`config.mk`:
```
export PLATFORM = ihp-sg13g2
export DESIGN_NAME = divu_sequencer
export DESIGN_NICKNAME = d
export VERILOG_FILES = /design/src/rtl/divu_sequencer.sv
export SDC_FILE = /design/constraint.sdc
export NUM_CORES = 1
export LEC_CHECK = 0
export CAP_MARGIN = 40
export CORE_MARGIN = 22
export CORE_UTILIZATION = 60
export DETAILED_ROUTE_END_ITERATION = 7
export DONT_BUFFER_PORTS = 1
export PLACE_DENSITY = 0.88
export SYNTH_ARGS = -nofsm -noshare
export SYNTH_HDL_FRONTEND = slang
export SYNTH_SLANG_ARGS = --single-unit
```
`constraint.sdc`:
```
create_clock -name clk_i -period 1.8 [get_ports clk_i]
set_clock_uncertainty 0.15 [all_clocks]
set_input_delay 0.36 -clock clk_i [delete_from_list [all_inputs] [get_ports clk_i]]
set_output_delay 0.36 -clock clk_i [all_outputs]
set_load 0.05 [all_outputs]
```
`src/rtl/divu_sequencer.sv`:
```
// rtl/divu_sequencer.sv - DIVU sequencer: operand latch, divider start/latency count, HI/LO capture, ID stall
module divu_sequencer #(
    parameter int WIDTH   = 32,
    parameter int LATENCY = 33
) (
    input  logic               clk_i,
    input  logic               rst_ni,
    input  logic               ex_divu_i,
    input  logic [WIDTH-1:0]   ex_rs_val_i,
    input  logic [WIDTH-1:0]   ex_rt_val_i,
    input  logic               id_mf_hi_i,
    input  logic               id_mf_lo_i,
    input  logic               id_divu_i,
    output logic               div_start_o,
    output logic [WIDTH-1:0]   div_a_o,
    output logic [WIDTH-1:0]   div_b_o,
    input  logic [2*WIDTH-1:0] div_result_i,
    output logic               stall_o,
    output logic               busy_o,
    output logic               hilo_we_o,
    output logic [WIDTH-1:0]   hi_o,
    output logic [WIDTH-1:0]   lo_o,
    output logic               dbz_o
);

    localparam int CW = (LATENCY > 1) ? $clog2(LATENCY) : 1;

    typedef enum logic [1:0] {
        S_IDLE  = 2'd0,
        S_RUN   = 2'd1,
        S_WRITE = 2'd2
    } state_t;

    state_t             state_q;
    logic [CW-1:0]      cnt_q;
    logic               div_start_q;
    logic [WIDTH-1:0]   div_a_q;
    logic [WIDTH-1:0]   div_b_q;
    logic               hilo_we_q;
    logic [WIDTH-1:0]   hi_q;
    logic [WIDTH-1:0]   lo_q;
    logic               dbz_q;
    logic               can_accept;
    logic               id_dep;

    assign can_accept = (state_q == S_IDLE) || (state_q == S_WRITE);
    assign id_dep     = id_mf_hi_i | id_mf_lo_i | id_divu_i;

    // WRITE can take a new DIVU, so a dependent ID instruction must also wait behind an accept.
    assign stall_o = id_dep & ((state_q == S_RUN) | (can_accept & ex_divu_i));
    assign busy_o  = (state_q == S_RUN) || (state_q == S_WRITE);

    always_ff @(posedge clk_i or negedge rst_ni) begin
        if (!rst_ni) begin
            state_q     <= S_IDLE;
            cnt_q       <= '0;
            div_start_q <= 1'b0;
            div_a_q     <= '0;
            div_b_q     <= '0;
            hilo_we_q   <= 1'b0;
            hi_q        <= '0;
            lo_q        <= '0;
            dbz_q       <= 1'b0;
        end else begin
            div_start_q <= 1'b0;
            hilo_we_q   <= 1'b0;
            case (state_q)
                S_IDLE, S_WRITE: begin
                    if (ex_divu_i) begin
                        if (ex_rt_val_i != '0) begin
                            div_a_q     <= ex_rs_val_i;
                            div_b_q     <= ex_rt_val_i;
                            cnt_q       <= CW'(LATENCY - 1);
                            div_start_q <= 1'b1;
                            state_q     <= S_RUN;
                        end else begin
                            // Zero divisor never reaches the divider: HI keeps the dividend, LO saturates.
                            hi_q      <= ex_rs_val_i;
                            lo_q      <= '1;
                            dbz_q     <= 1'b1;
                            hilo_we_q <= 1'b1;
                            state_q   <= S_WRITE;
                        end
                    end else begin
                        state_q <= S_IDLE;
                    end
                end
                S_RUN: begin
                    if (cnt_q == '0) begin
                        hi_q      <= div_result_i[2*WIDTH-1:WIDTH];
                        lo_q      <= div_result_i[WIDTH-1:0];
                        hilo_we_q <= 1'b1;
                        state_q   <= S_WRITE;
                    end else begin
                        cnt_q <= cnt_q - 1'b1;
                    end
                end
                default: state_q <= S_IDLE;
            endcase
        end
    end

    assign div_start_o = div_start_q;
    assign div_a_o     = div_a_q;
    assign div_b_o     = div_b_q;
    assign hilo_we_o   = hilo_we_q;
    assign hi_o        = hi_q;
    assign lo_o        = lo_q;
    assign dbz_o       = dbz_q;

endmodule

```
==> flow_metrics.env, run 1 <==
export IMPL_grt_overflow_total=0
export IMPL_cts_tree="done"
export IMPL_cts_setup_buffers=0
export IMPL_rows=35
export IMPL_diodes=0
export IMPL_antenna_found_initial=0
export IMPL_layout_setup_ws_ns=0.0992
export IMPL_tightestPinTransition_ns=0.695
export IMPL_synth_seq_cells=139
export IMPL_synth_common_cells="139 x dfrbpq_1, 65 x nor2_1, 64 x a22oi_1"
export IMPL_relSlewSlack_pct=72.3
export IMPL_r2r_end="hi_o[15]$_DFFE_PN0P_"
export IMPL_antenna_left=0
export IMPL_dieHeight_um=180
export IMPL_synth_distinct_cells=26
export IMPL_ys_seq_area_share_pct=61.0
export IMPL_syn_num_nets=666
export IMPL_die_area_mm2=0.0326
export IMPL_grt_max_degree=140
export IMPL_netlist_area_mm2=0.0112
export IMPL_crit_path_max_fanout=7
export IMPL_gp_congestion=0.643
export IMPL_max_cap_violations=0
export IMPL_routed_via_density=7.73
export IMPL_synth_top_area_share_pct=61.0
export IMPL_dr_wl_metal3_mm=14.5
export IMPL_dieWidth_um=180
export IMPL_clockBufferDepth=3
export IMPL_rsz0062_at_grt="false"
export IMPL_fin_crit_ns=1.70
export IMPL_clkSinkCount=139
export IMPL_numCtsBuffers=49
export IMPL_h_tree_depth=5
export IMPL_fin_setup_tns_ns=0
export IMPL_p_leak_uw=0.383
export IMPL_wl_per_cell_um=47.9
export IMPL_outcome="finished, violations left"
export IMPL_critical_path_class="reg2out"
export IMPL_nWellTaps=0
export IMPL_cp_startpoint="state_q[0]$_DFFE_PN0P_"
export IMPL_end_kind="output pin"
export IMPL_ys_flop_type="dfrbpq_1"
export IMPL_pre_cts_ws_ns=-0.0709
export IMPL_vias=5812
export IMPL_wirelength_mm=36.0
export IMPL_syn_inst=532
export IMPL_yosys_warnings=1
export IMPL_report_final_slew_viol_count=0
export IMPL_grt_pass1_vias=5487
export IMPL_peakVddDrop_mv=19.0
export IMPL_drcViolationCount=0
export IMPL_period_share_pct=94.5
export IMPL_drive_gt1_share_pct=10.9
export IMPL_setup_violations=0
export IMPL_startpoint_type="register"
export IMPL_wl_metal2_mm=17.5
export IMPL_worstPathArrival_ns=1.19
export IMPL_grt_pass1_wl_mm=48.6
export IMPL_grt_usage_pct=13.8
export IMPL_cp_endpoint="stall_o"
export IMPL_fmax_mhz=588
export IMPL_reg2reg_depth=7
export IMPL_path_clk_slew_ns=0.04
export IMPL_violations="fanout limit"
export IMPL_yosysMostFrequentCell="dfrbpq_1"
export IMPL_core_area_mm2=0.0180
export IMPL_worst_endpoint_required_ns=1.29
export IMPL_synth_area_leaders="dfrbpq_1 61%, mux2_1 9.6%, a22oi_1 6.2%"
export IMPL_place_hpwl_mm=22.0
export IMPL_rr_startpoint="cnt_q[0]$_DFFE_PN0P_"
export IMPL_clk_latency_ns=0.44
export IMPL_wl_metal4_mm=3.97
export IMPL_io_pin_count=267
export IMPL_r2r_slack_ns=0.11
export IMPL_hp_class="in2async"
export IMPL_drtPass1Iterations=4
export IMPL_io_buffers=0
export IMPL_areaGrowthSynthToFinish_pct=29.3
export IMPL_fin_nets=877
export IMPL_cellPowerDensity_mw_per_mm2=953
export IMPL_clockRootBuffer="buf_4"
export IMPL_drt_iter0_drc=489
export IMPL_syn_avg_cell_area_um2=21.0
export IMPL_drv_fanout=5
export IMPL_hold_viol_final=0
export IMPL_synth_largest_area_cell="dfrbpq_1"
export IMPL_start_util_pct=61.9
registers in the layout, indices dropped and copies added (netlist names):
name / cells
lo_o: 32
hilo_we_o: 1
div_b_o: 32
cnt_q: 6
div_a_o: 32
hi_o: 32
dbz_o: 1
div_start_o: 1
state_q: 2
logic make-up (layout without fill, tap and decap cells):
kind of cell	after synthesis	in the layout	synth area share [%]
xor+xnor	1	1	0.130
simple gates	135	135	10.1
mux	64	64	10.5
compound gates	110	110	11.5
buf+inv	83	303	6.79
flops	139	139	61.0
area by class of cell:
type / instances / area, um^2
Clock buffer: 49 / 856
Multi-Input combinational cell: 310 / 3610
Fill cell: 544 / 3600
Timing Repair Buffer: 208 / 2910
Inverter: 35 / 196
Clock inverter: 11 / 59.9
Sequential cell: 139 / 6810
metal layers:
layer   up-vias  share of wire, %  global-route usage [%]
Metal1     2443                 -                       -
Metal2     2905                49                    36.0
Metal3      460                40                    19.3
Metal4        4                11                    2.15
Metal5        -             0.017                       0
how the worst min path moves through the flow:
stage,from,to,slack (ns),depth (start not counted)
2_1_floorplan,cnt_q[2]$_DFFE_PN0P_,cnt_q[2]$_DFFE_PN0P_,0.14,2
3_3_place_gp,cnt_q[3]$_DFFE_PN0P_,cnt_q[3]$_DFFE_PN0P_,0.15,2
3_5_place_dp,cnt_q[5]$_DFFE_PN0P_,cnt_q[5]$_DFFE_PN0P_,0.17,2
4_1_cts,rst_ni,div_b_o[14]$_DFFE_PN0P_,-0.07,0
5_1_grt,ex_rs_val_i[19],hi_o[19]$_DFFE_PN0P_,-0.01,3
6_report,rst_ni,hi_o[25]$_DFFE_PN0P_,0.007,1
timing repair:
item,CTS,global route
hold endpoints to repair,218,26
setup endpoints to repair,0,19
resized for setup,0,2
hold buffers,125,7
report_power, final:
group | internal [uW] | switching [uW]
registers | 6060 | 3110
clock network | 1340 | 960
logic | 1160 | 1120
per-stage QoR:
stage          cell area [um^2]  utilization, %  hold slack, ns  total power [uW]  instances
2_1_floorplan             11200               -           0.138             10200        532
3_3_place_gp              11300            62.5           0.151             10800        560
3_5_place_dp              11300            62.5           0.173             11000        560
4_1_cts                   14200            78.9         -0.0725             13400        745
5_1_grt                   14400            80.1         -0.0146             14200        752
6_report                  14400            80.1         0.00686             13800        752
critical path, cell delays in order (launching register included):
cell      delay [ns]
dfrbpq_1        0.23
nand2b_1        0.20
a21oi_1         0.11
buf_1           0.22
cells in the final DEF, fill, tap and decap left out, drive strengths merged:
master,netlist,routed
dfrbpq,139,139
dlygate4sd3,0,129
buf,48,128
nor2,65,65
a22oi,64,64
mux2,64,64
inv,35,46
and2,33,33
a221oi,32,32
o21ai,12,12
nor4,9,9
nand2,7,7
nor3,5,5
nor2b,4,4
nand2b,4,4
nand4,2,2
nand3,2,2
and4,2,2
a21oi,2,2
xor2,1,1
or2,1,1
or4,1,1
No activity file was read; power rests on OpenSTA's default activity.
==> run 2, diff against run 1 <==
--- a/config.mk
+++ b/config.mk
@@ -8,9 +8,10 @@
 export CAP_MARGIN = 40
 export CORE_MARGIN = 22
 export CORE_UTILIZATION = 60
+export CTS_CLUSTER_DIAMETER = 150
 export DETAILED_ROUTE_END_ITERATION = 7
 export DONT_BUFFER_PORTS = 1
-export PLACE_DENSITY = 0.88
+export PLACE_DENSITY = 0.8
 export SYNTH_ARGS = -nofsm -noshare
 export SYNTH_HDL_FRONTEND = slang
 export SYNTH_SLANG_ARGS = --single-unit
==> flow_metrics.env, run 2 (synthesis gave the netlist of run 1 again) <==
export IMPL_drv_fanout=1
export IMPL_cp_slowest_cell="dfrbpq_2"
export IMPL_p_int_uw=8570
export IMPL_core_area_mm2=0.0180
export IMPL_h_tree_depth=5
export IMPL_nWellTaps=0
export IMPL_fin_nets=871
export IMPL_clkSinkCount=139
export IMPL_crit_path_max_fanout=7
export IMPL_rows=35
export IMPL_cellPowerDensity_mw_per_mm2=945
export IMPL_grt_usage_pct=12.8
export IMPL_cts_tree="done"
export IMPL_p_sw_uw=4970
export IMPL_layout_setup_ws_ns=0.145
export IMPL_tightestPinTransition_ns=0.478
export IMPL_grt_overflow_total=0
export IMPL_start_util_pct=61.9
export IMPL_outcome="finished, violations left"
export IMPL_die_area_mm2=0.0326
export IMPL_startpoint_type="register"
export IMPL_pwr_share_comb_pct=15.8
export IMPL_power_share_sequential_pct=67.4
export IMPL_drt_iter0_drc=414
export IMPL_drcViolationCount=0
export IMPL_routed_via_density=7.29
export IMPL_vias=5436
export IMPL_worstPathArrival_ns=1.14
export IMPL_numCtsBuffers=49
export IMPL_holdWs_ns=-0.100
export IMPL_diodes=0
export IMPL_p_leak_uw=0.381
export IMPL_antenna_left=0
export IMPL_peakVddDrop_mv=18.6
export IMPL_grt_pass1_wl_mm=45.7
export IMPL_place_hpwl_mm=20.7
export IMPL_max_cap_violations=0
export IMPL_pre_cts_ws_ns=-0.00844
export IMPL_fin_cells=746
export IMPL_clockBufferDepth=3
export IMPL_areaGrowthSynthToFinish_pct=28.3
export IMPL_max_stage_delay_ns=0.22
export IMPL_place_inst=557
export IMPL_clk_latency_ns=0.43
export IMPL_drive_gt1_share_pct=11.4
export IMPL_post_route_util_pct=79.5
export IMPL_final_cell_mix="138 x dfrbpq_1, 129 x dlygate4sd3_1, 65 x nor2_1, 64 x a22oi_1, 59 x mux2_1"
export IMPL_rsz0062_at_grt="false"
export IMPL_fin_crit_ns=1.65
export IMPL_period_share_pct=91.9
export IMPL_dieHeight_um=180
export IMPL_setup_violations=0
export IMPL_layout_commonest_cell="dfrbpq_1"
export IMPL_end_kind="output pin"
export IMPL_relSlewSlack_pct=80.9
export IMPL_path_clk_slew_ns=0.04
export IMPL_finalPower_uw=13500
export IMPL_grt_pass1_vias=5297
export IMPL_p_sw_share_pct=36.7
export IMPL_clkPwrFrac_pct=16.9
export IMPL_antenna_found_initial=0
export IMPL_dieWidth_um=180
export IMPL_cts_setup_buffers=0
export IMPL_critical_path_class="reg2out"
export IMPL_drtPass1Iterations=5
export IMPL_fmax_mhz=604
export IMPL_reg2reg_depth=7
export IMPL_clockRootBuffer="buf_4"
export IMPL_hp_class="in2async"
export IMPL_wl_per_cell_um=43.2
export IMPL_io_pin_count=267
export IMPL_gp_congestion=0.632
export IMPL_io_buffers=0
export IMPL_wirelength_mm=32.3
export IMPL_violations="hold timing, fanout limit"
export IMPL_hold_viol_final=131
export IMPL_crit_chain="nand2b_1 -> buf_2 -> a21oi_1 -> buf_4"
export IMPL_grt_max_degree=140
export IMPL_report_final_slew_viol_count=0
export IMPL_worst_endpoint_required_ns=1.29
-- run 2: changes by cell type in the layout (fill, tap and decap cells not counted), moves of 2 or more --
cell and delta:
buf_16 -3, buf_1 -9, buf_4 +8, buf_2 -2
-- run 2: path summary, 6_finish.rpt --
path	slack [ns]	startpoint	end
min in group clk_i	0.01	div_result_i[49]	hi_o[17]$_DFFE_PN0P_
max in group asynchronous	1.02	rst_ni	div_b_o[7]$_DFFE_PN0P_
max reg2reg	0.19	cnt_q[0]$_DFFE_PN0P_	lo_o[14]$_DFFE_PN0P_
min reg2reg	0.18	cnt_q[3]$_DFFE_PN0P_	cnt_q[3]$_DFFE_PN0P_
max	0.15	state_q[0]$_DFFE_PN0P_	stall_o
min	-0.10	rst_ni	div_b_o[15]$_DFFE_PN0P_
-- run 2: power groups by stage --
stage / Sequential, uW / Combinational, uW / Clock, uW
after floorplan: 8680 / 1540 / 0
after global placement: 9110 / 1730 / 0
after detailed placement: 9100 / 1830 / 0
after CTS: 9090 / 1990 / 2240
after global routing: 9230 / 2310 / 2430
final: 9120 / 2130 / 2290
-- run 2: cell type report --
class / count / area [um^2]
sequential: 139 / 6810
fill: 572 / 3710
multi-input combinational: 310 / 3600
timing repair buffer: 202 / 2800
clock buffer: 49 / 856
inverter: 35 / 196
clock inverter: 11 / 59.9
-- run 2: routing by layer --
layer / GRT usage, % / vias up / wire, um
Metal1: - / 2429 / -
Metal4: 0.657 / 0 / 1880
Metal5: 0 / - / 0
Metal3: 18.8 / 269 / 13800
Metal2: 33.5 / 2738 / 16600
-- run 2: stage by stage --
| stage | area (um^2) | TNS, ns |
|---|---|---|
| 3_5_place_dp | 11300 | -0.0312 |
| 4_1_cts | 14200 | 0 |
| 3_3_place_gp | 11300 | 0 |
| 6_report | 14300 | 0 |
| 2_1_floorplan | 11200 | 0 |
| 5_1_grt | 14300 | 0 |
-- run 2: worst max-delay path: cells and delay by family (launching register included) --
family,cells,cell delay (ns)
flip-flops,1,0.22
buffers and inverters,2,0.28
AND/OR/NAND/NOR,1,0.10
AO/OA/AOI/OAI,1,0.11
-- run 2: repair_timing --
| item | 4_1_cts | 5_1_grt |
|---|---|---|
| gates resized for setup | 0 | 5 |
| hold endpoints to repair | 218 | 12 |
| hold buffers | 124 | 5 |
| setup endpoints to repair | 0 | 2 |
==> run 3, diff against run 2 <==
--- a/config.mk
+++ b/config.mk
@@ -5,6 +5,7 @@
 export SDC_FILE = /design/constraint.sdc
 export NUM_CORES = 1
 export LEC_CHECK = 0
+export ABC_AREA = 1
 export CAP_MARGIN = 40
 export CORE_MARGIN = 22
 export CORE_UTILIZATION = 60
==> flow_metrics.env, run 3 <==
export IMPL_outcome="finished, violations left"
export IMPL_violations="hold timing, fanout limit"
export IMPL_yosys_warnings=1
export IMPL_tightestPinTransition_ns=0.466
export IMPL_rsz0062_at_grt="false"
export IMPL_h_tree_depth=5
export IMPL_critical_path_class="reg2out"
export IMPL_antenna_left=0
export IMPL_fmax_mhz=597
export IMPL_clkSinkCount=139
export IMPL_reg2reg_depth=9
export IMPL_rr_startpoint="cnt_q[0]$_DFFE_PN0P_"
export IMPL_worstPathArrival_ns=1.17
export IMPL_core_area_mm2=0.0190
export IMPL_yosysMostFrequentCell="nand2_1"
export IMPL_hp_class="in2async"
export IMPL_final_cell_mix="219 x nand2_1, 139 x dfrbpq_1, 82 x inv_1, 70 x nand3_1, 70 x buf_1"
export IMPL_clockBufferDepth=3
export IMPL_p_sw_uw=5690
export IMPL_finalPower_uw=15600
export IMPL_p_sw_share_pct=36.5
export IMPL_synth_common_cells="219 x nand2_1, 139 x dfrbpq_1, 71 x inv_1"
export IMPL_drt_iter0_drc=450
export IMPL_startpoint_type="register"
export IMPL_grt_overflow_total=0
export IMPL_rows=36
export IMPL_cts_tree="done"
export IMPL_crit_path_max_fanout=8
export IMPL_cellPowerDensity_mw_per_mm2=1070
export IMPL_fillerInstances=721
export IMPL_path_clk_slew_ns=0.03
export IMPL_holdWs_ns=-0.0272
export IMPL_worst_endpoint_required_ns=1.29
export IMPL_clk_latency_ns=0.36
export IMPL_drtPass1Iterations=5
export IMPL_diodes=0
export IMPL_drcViolationCount=0
export IMPL_grt_usage_pct=11.6
export IMPL_layout_commonest_cell="nand2_1"
export IMPL_ys_seq_area_share_pct=57.8
export IMPL_dieWidth_um=184
export IMPL_synth_seq_cells=139
export IMPL_areaGrowthSynthToFinish_pct=23.7
export IMPL_synth_top_area_share_pct=57.8
export IMPL_nWellTaps=0
export IMPL_grt_pass1_wl_mm=43.5
export IMPL_p_int_uw=9890
export IMPL_synth_area_leaders="dfrbpq_1 58%, nand2_1 13%, nand3_1 5.4%"
export IMPL_routed_via_density=6.51
export IMPL_report_final_slew_viol_count=0
export IMPL_gp_congestion=0.618
export IMPL_fin_setup_tns_ns=0
export IMPL_dieHeight_um=184
export IMPL_fin_nets=1041
export IMPL_synth_distinct_cells=22
export IMPL_vias=5960
export IMPL_max_cap_violations=0
export IMPL_peakVddDrop_mv=15.0
export IMPL_synth_largest_area_cell="dfrbpq_1"
export IMPL_period_share_pct=93.1
export IMPL_end_kind="output pin"
export IMPL_drive_gt1_share_pct=7.64
export IMPL_pre_cts_ws_ns=0.0780
export IMPL_start_util_pct=62.0
export IMPL_clockRootBuffer="buf_8"
export IMPL_io_pin_count=267
export IMPL_die_area_mm2=0.0339
export IMPL_relSlewSlack_pct=81.4
export IMPL_drv_fanout=1
export IMPL_clkPwrFrac_pct=24.1
export IMPL_syn_avg_cell_area_um2=15.6
export IMPL_power_share_sequential_pct=60.0
export IMPL_p_leak_uw=0.415
export IMPL_cts_setup_buffers=0
export IMPL_syn_num_nets=888
export IMPL_grt_max_degree=137
export IMPL_grt_pass1_vias=5670
export IMPL_io_buffers=0
export IMPL_r2r_slack_ns=0.16
export IMPL_fin_crit_ns=1.68
export IMPL_setup_violations=0
export IMPL_numCtsBuffers=49
export IMPL_antenna_found_initial=0
export IMPL_hold_viol_final=21
export IMPL_pwr_share_comb_pct=16.0
export IMPL_wl_per_cell_um=32.6
export IMPL_layout_setup_ws_ns=0.125
export IMPL_syn_inst=754
export IMPL_ys_flop_type="dfrbpq_1"
export IMPL_wirelength_mm=29.9
export IMPL_netlist_area_mm2=0.0118
export IMPL_place_hpwl_mm=21.3
export IMPL_r2r_end="lo_o[7]$_DFFE_PN0P_"
-- run 3: final cells by class --
type                            instances  area [um^2]  share of cell area [%]
Inverter                               73          405                    2.78
Clock buffer                           49         1500                    10.3
Sequential cell                       139         6810                    46.7
Multi-Input combinational cell        494         4020                    27.6
Timing Repair Buffer                  150         1780                    12.2
Clock inverter                         11         59.9                   0.411
-- run 3: metal layers --
layer   routed length (um)  vias up  GRT usage (%)
Metal1                   -     2809              -
Metal2               15100     2803           29.8
Metal3               12500      340           16.7
Metal4                2230        8           1.51
Metal5                  82        -              0
-- run 3: worst max-delay path: stages (launching register included) --
cell and delay [ns]:
dfrbpq_1 0.19, inv_1 0.08, nor2_2 0.11, inv_4 0.04, buf_1 0.14, a21oi_1 0.10
buf_2 0.16
-- run 3: cells by family (layout without fill, tap and decap cells) --
logic type | after synthesis | after routing | share of synthesized area [%]
simple gates | 389 | 389 | 25.9
buf+inv | 121 | 283 | 8.17
flops | 139 | 139 | 57.8
xor+xnor | 2 | 2 | 0.246
compound gates | 103 | 103 | 7.93
-- run 3: worst max path at each step --
stage	start	endpoint	slack [ns]	cells past startpoint
floorplan	ex_rt_val_i[3]	hi_o[10]$_DFFE_PN0P_	0.44	12
global placement	ex_rt_val_i[3]	lo_o[16]$_DFFE_PN0P_	0.18	10
detailed placement	ex_rt_val_i[6]	lo_o[9]$_DFFE_PN0P_	0.08	11
CTS	state_q[0]$_DFFE_PN0P_	stall_o	0.04	6
global route	state_q[0]$_DFFE_PN0P_	stall_o	0.007	6
finish	state_q[0]$_DFFE_PN0P_	stall_o	0.12	6
-- run 3: power by group through the flow --
stage | clock [uW] | sequential, uW | combinational (uW)
after floorplan | 0 | 8910 | 1820
after global placement | 0 | 9360 | 2160
after detailed placement | 0 | 9370 | 2300
after CTS | 3760 | 9370 | 2400
after global routing | 3910 | 9470 | 2790
final | 3750 | 9340 | 2480
-- run 3: timing repair --
action / in CTS / in global routing
endpoints found under the setup margin: 1 / 1
gates cloned: 0 / 0
hold buffers: 65 / 3
hold endpoints to repair: 68 / 1
gates resized for setup: 1 / 1
-- run 3: per-stage QoR --
step | util, % | instance area (um^2) | instances
after global placement | 62.6 | 11900 | 788
after detailed placement | 62.6 | 11900 | 788
after global routing | 76.7 | 14600 | 916
final | 76.7 | 14600 | 916
after CTS | 76.4 | 14500 | 913
after floorplan | - | 11800 | 754
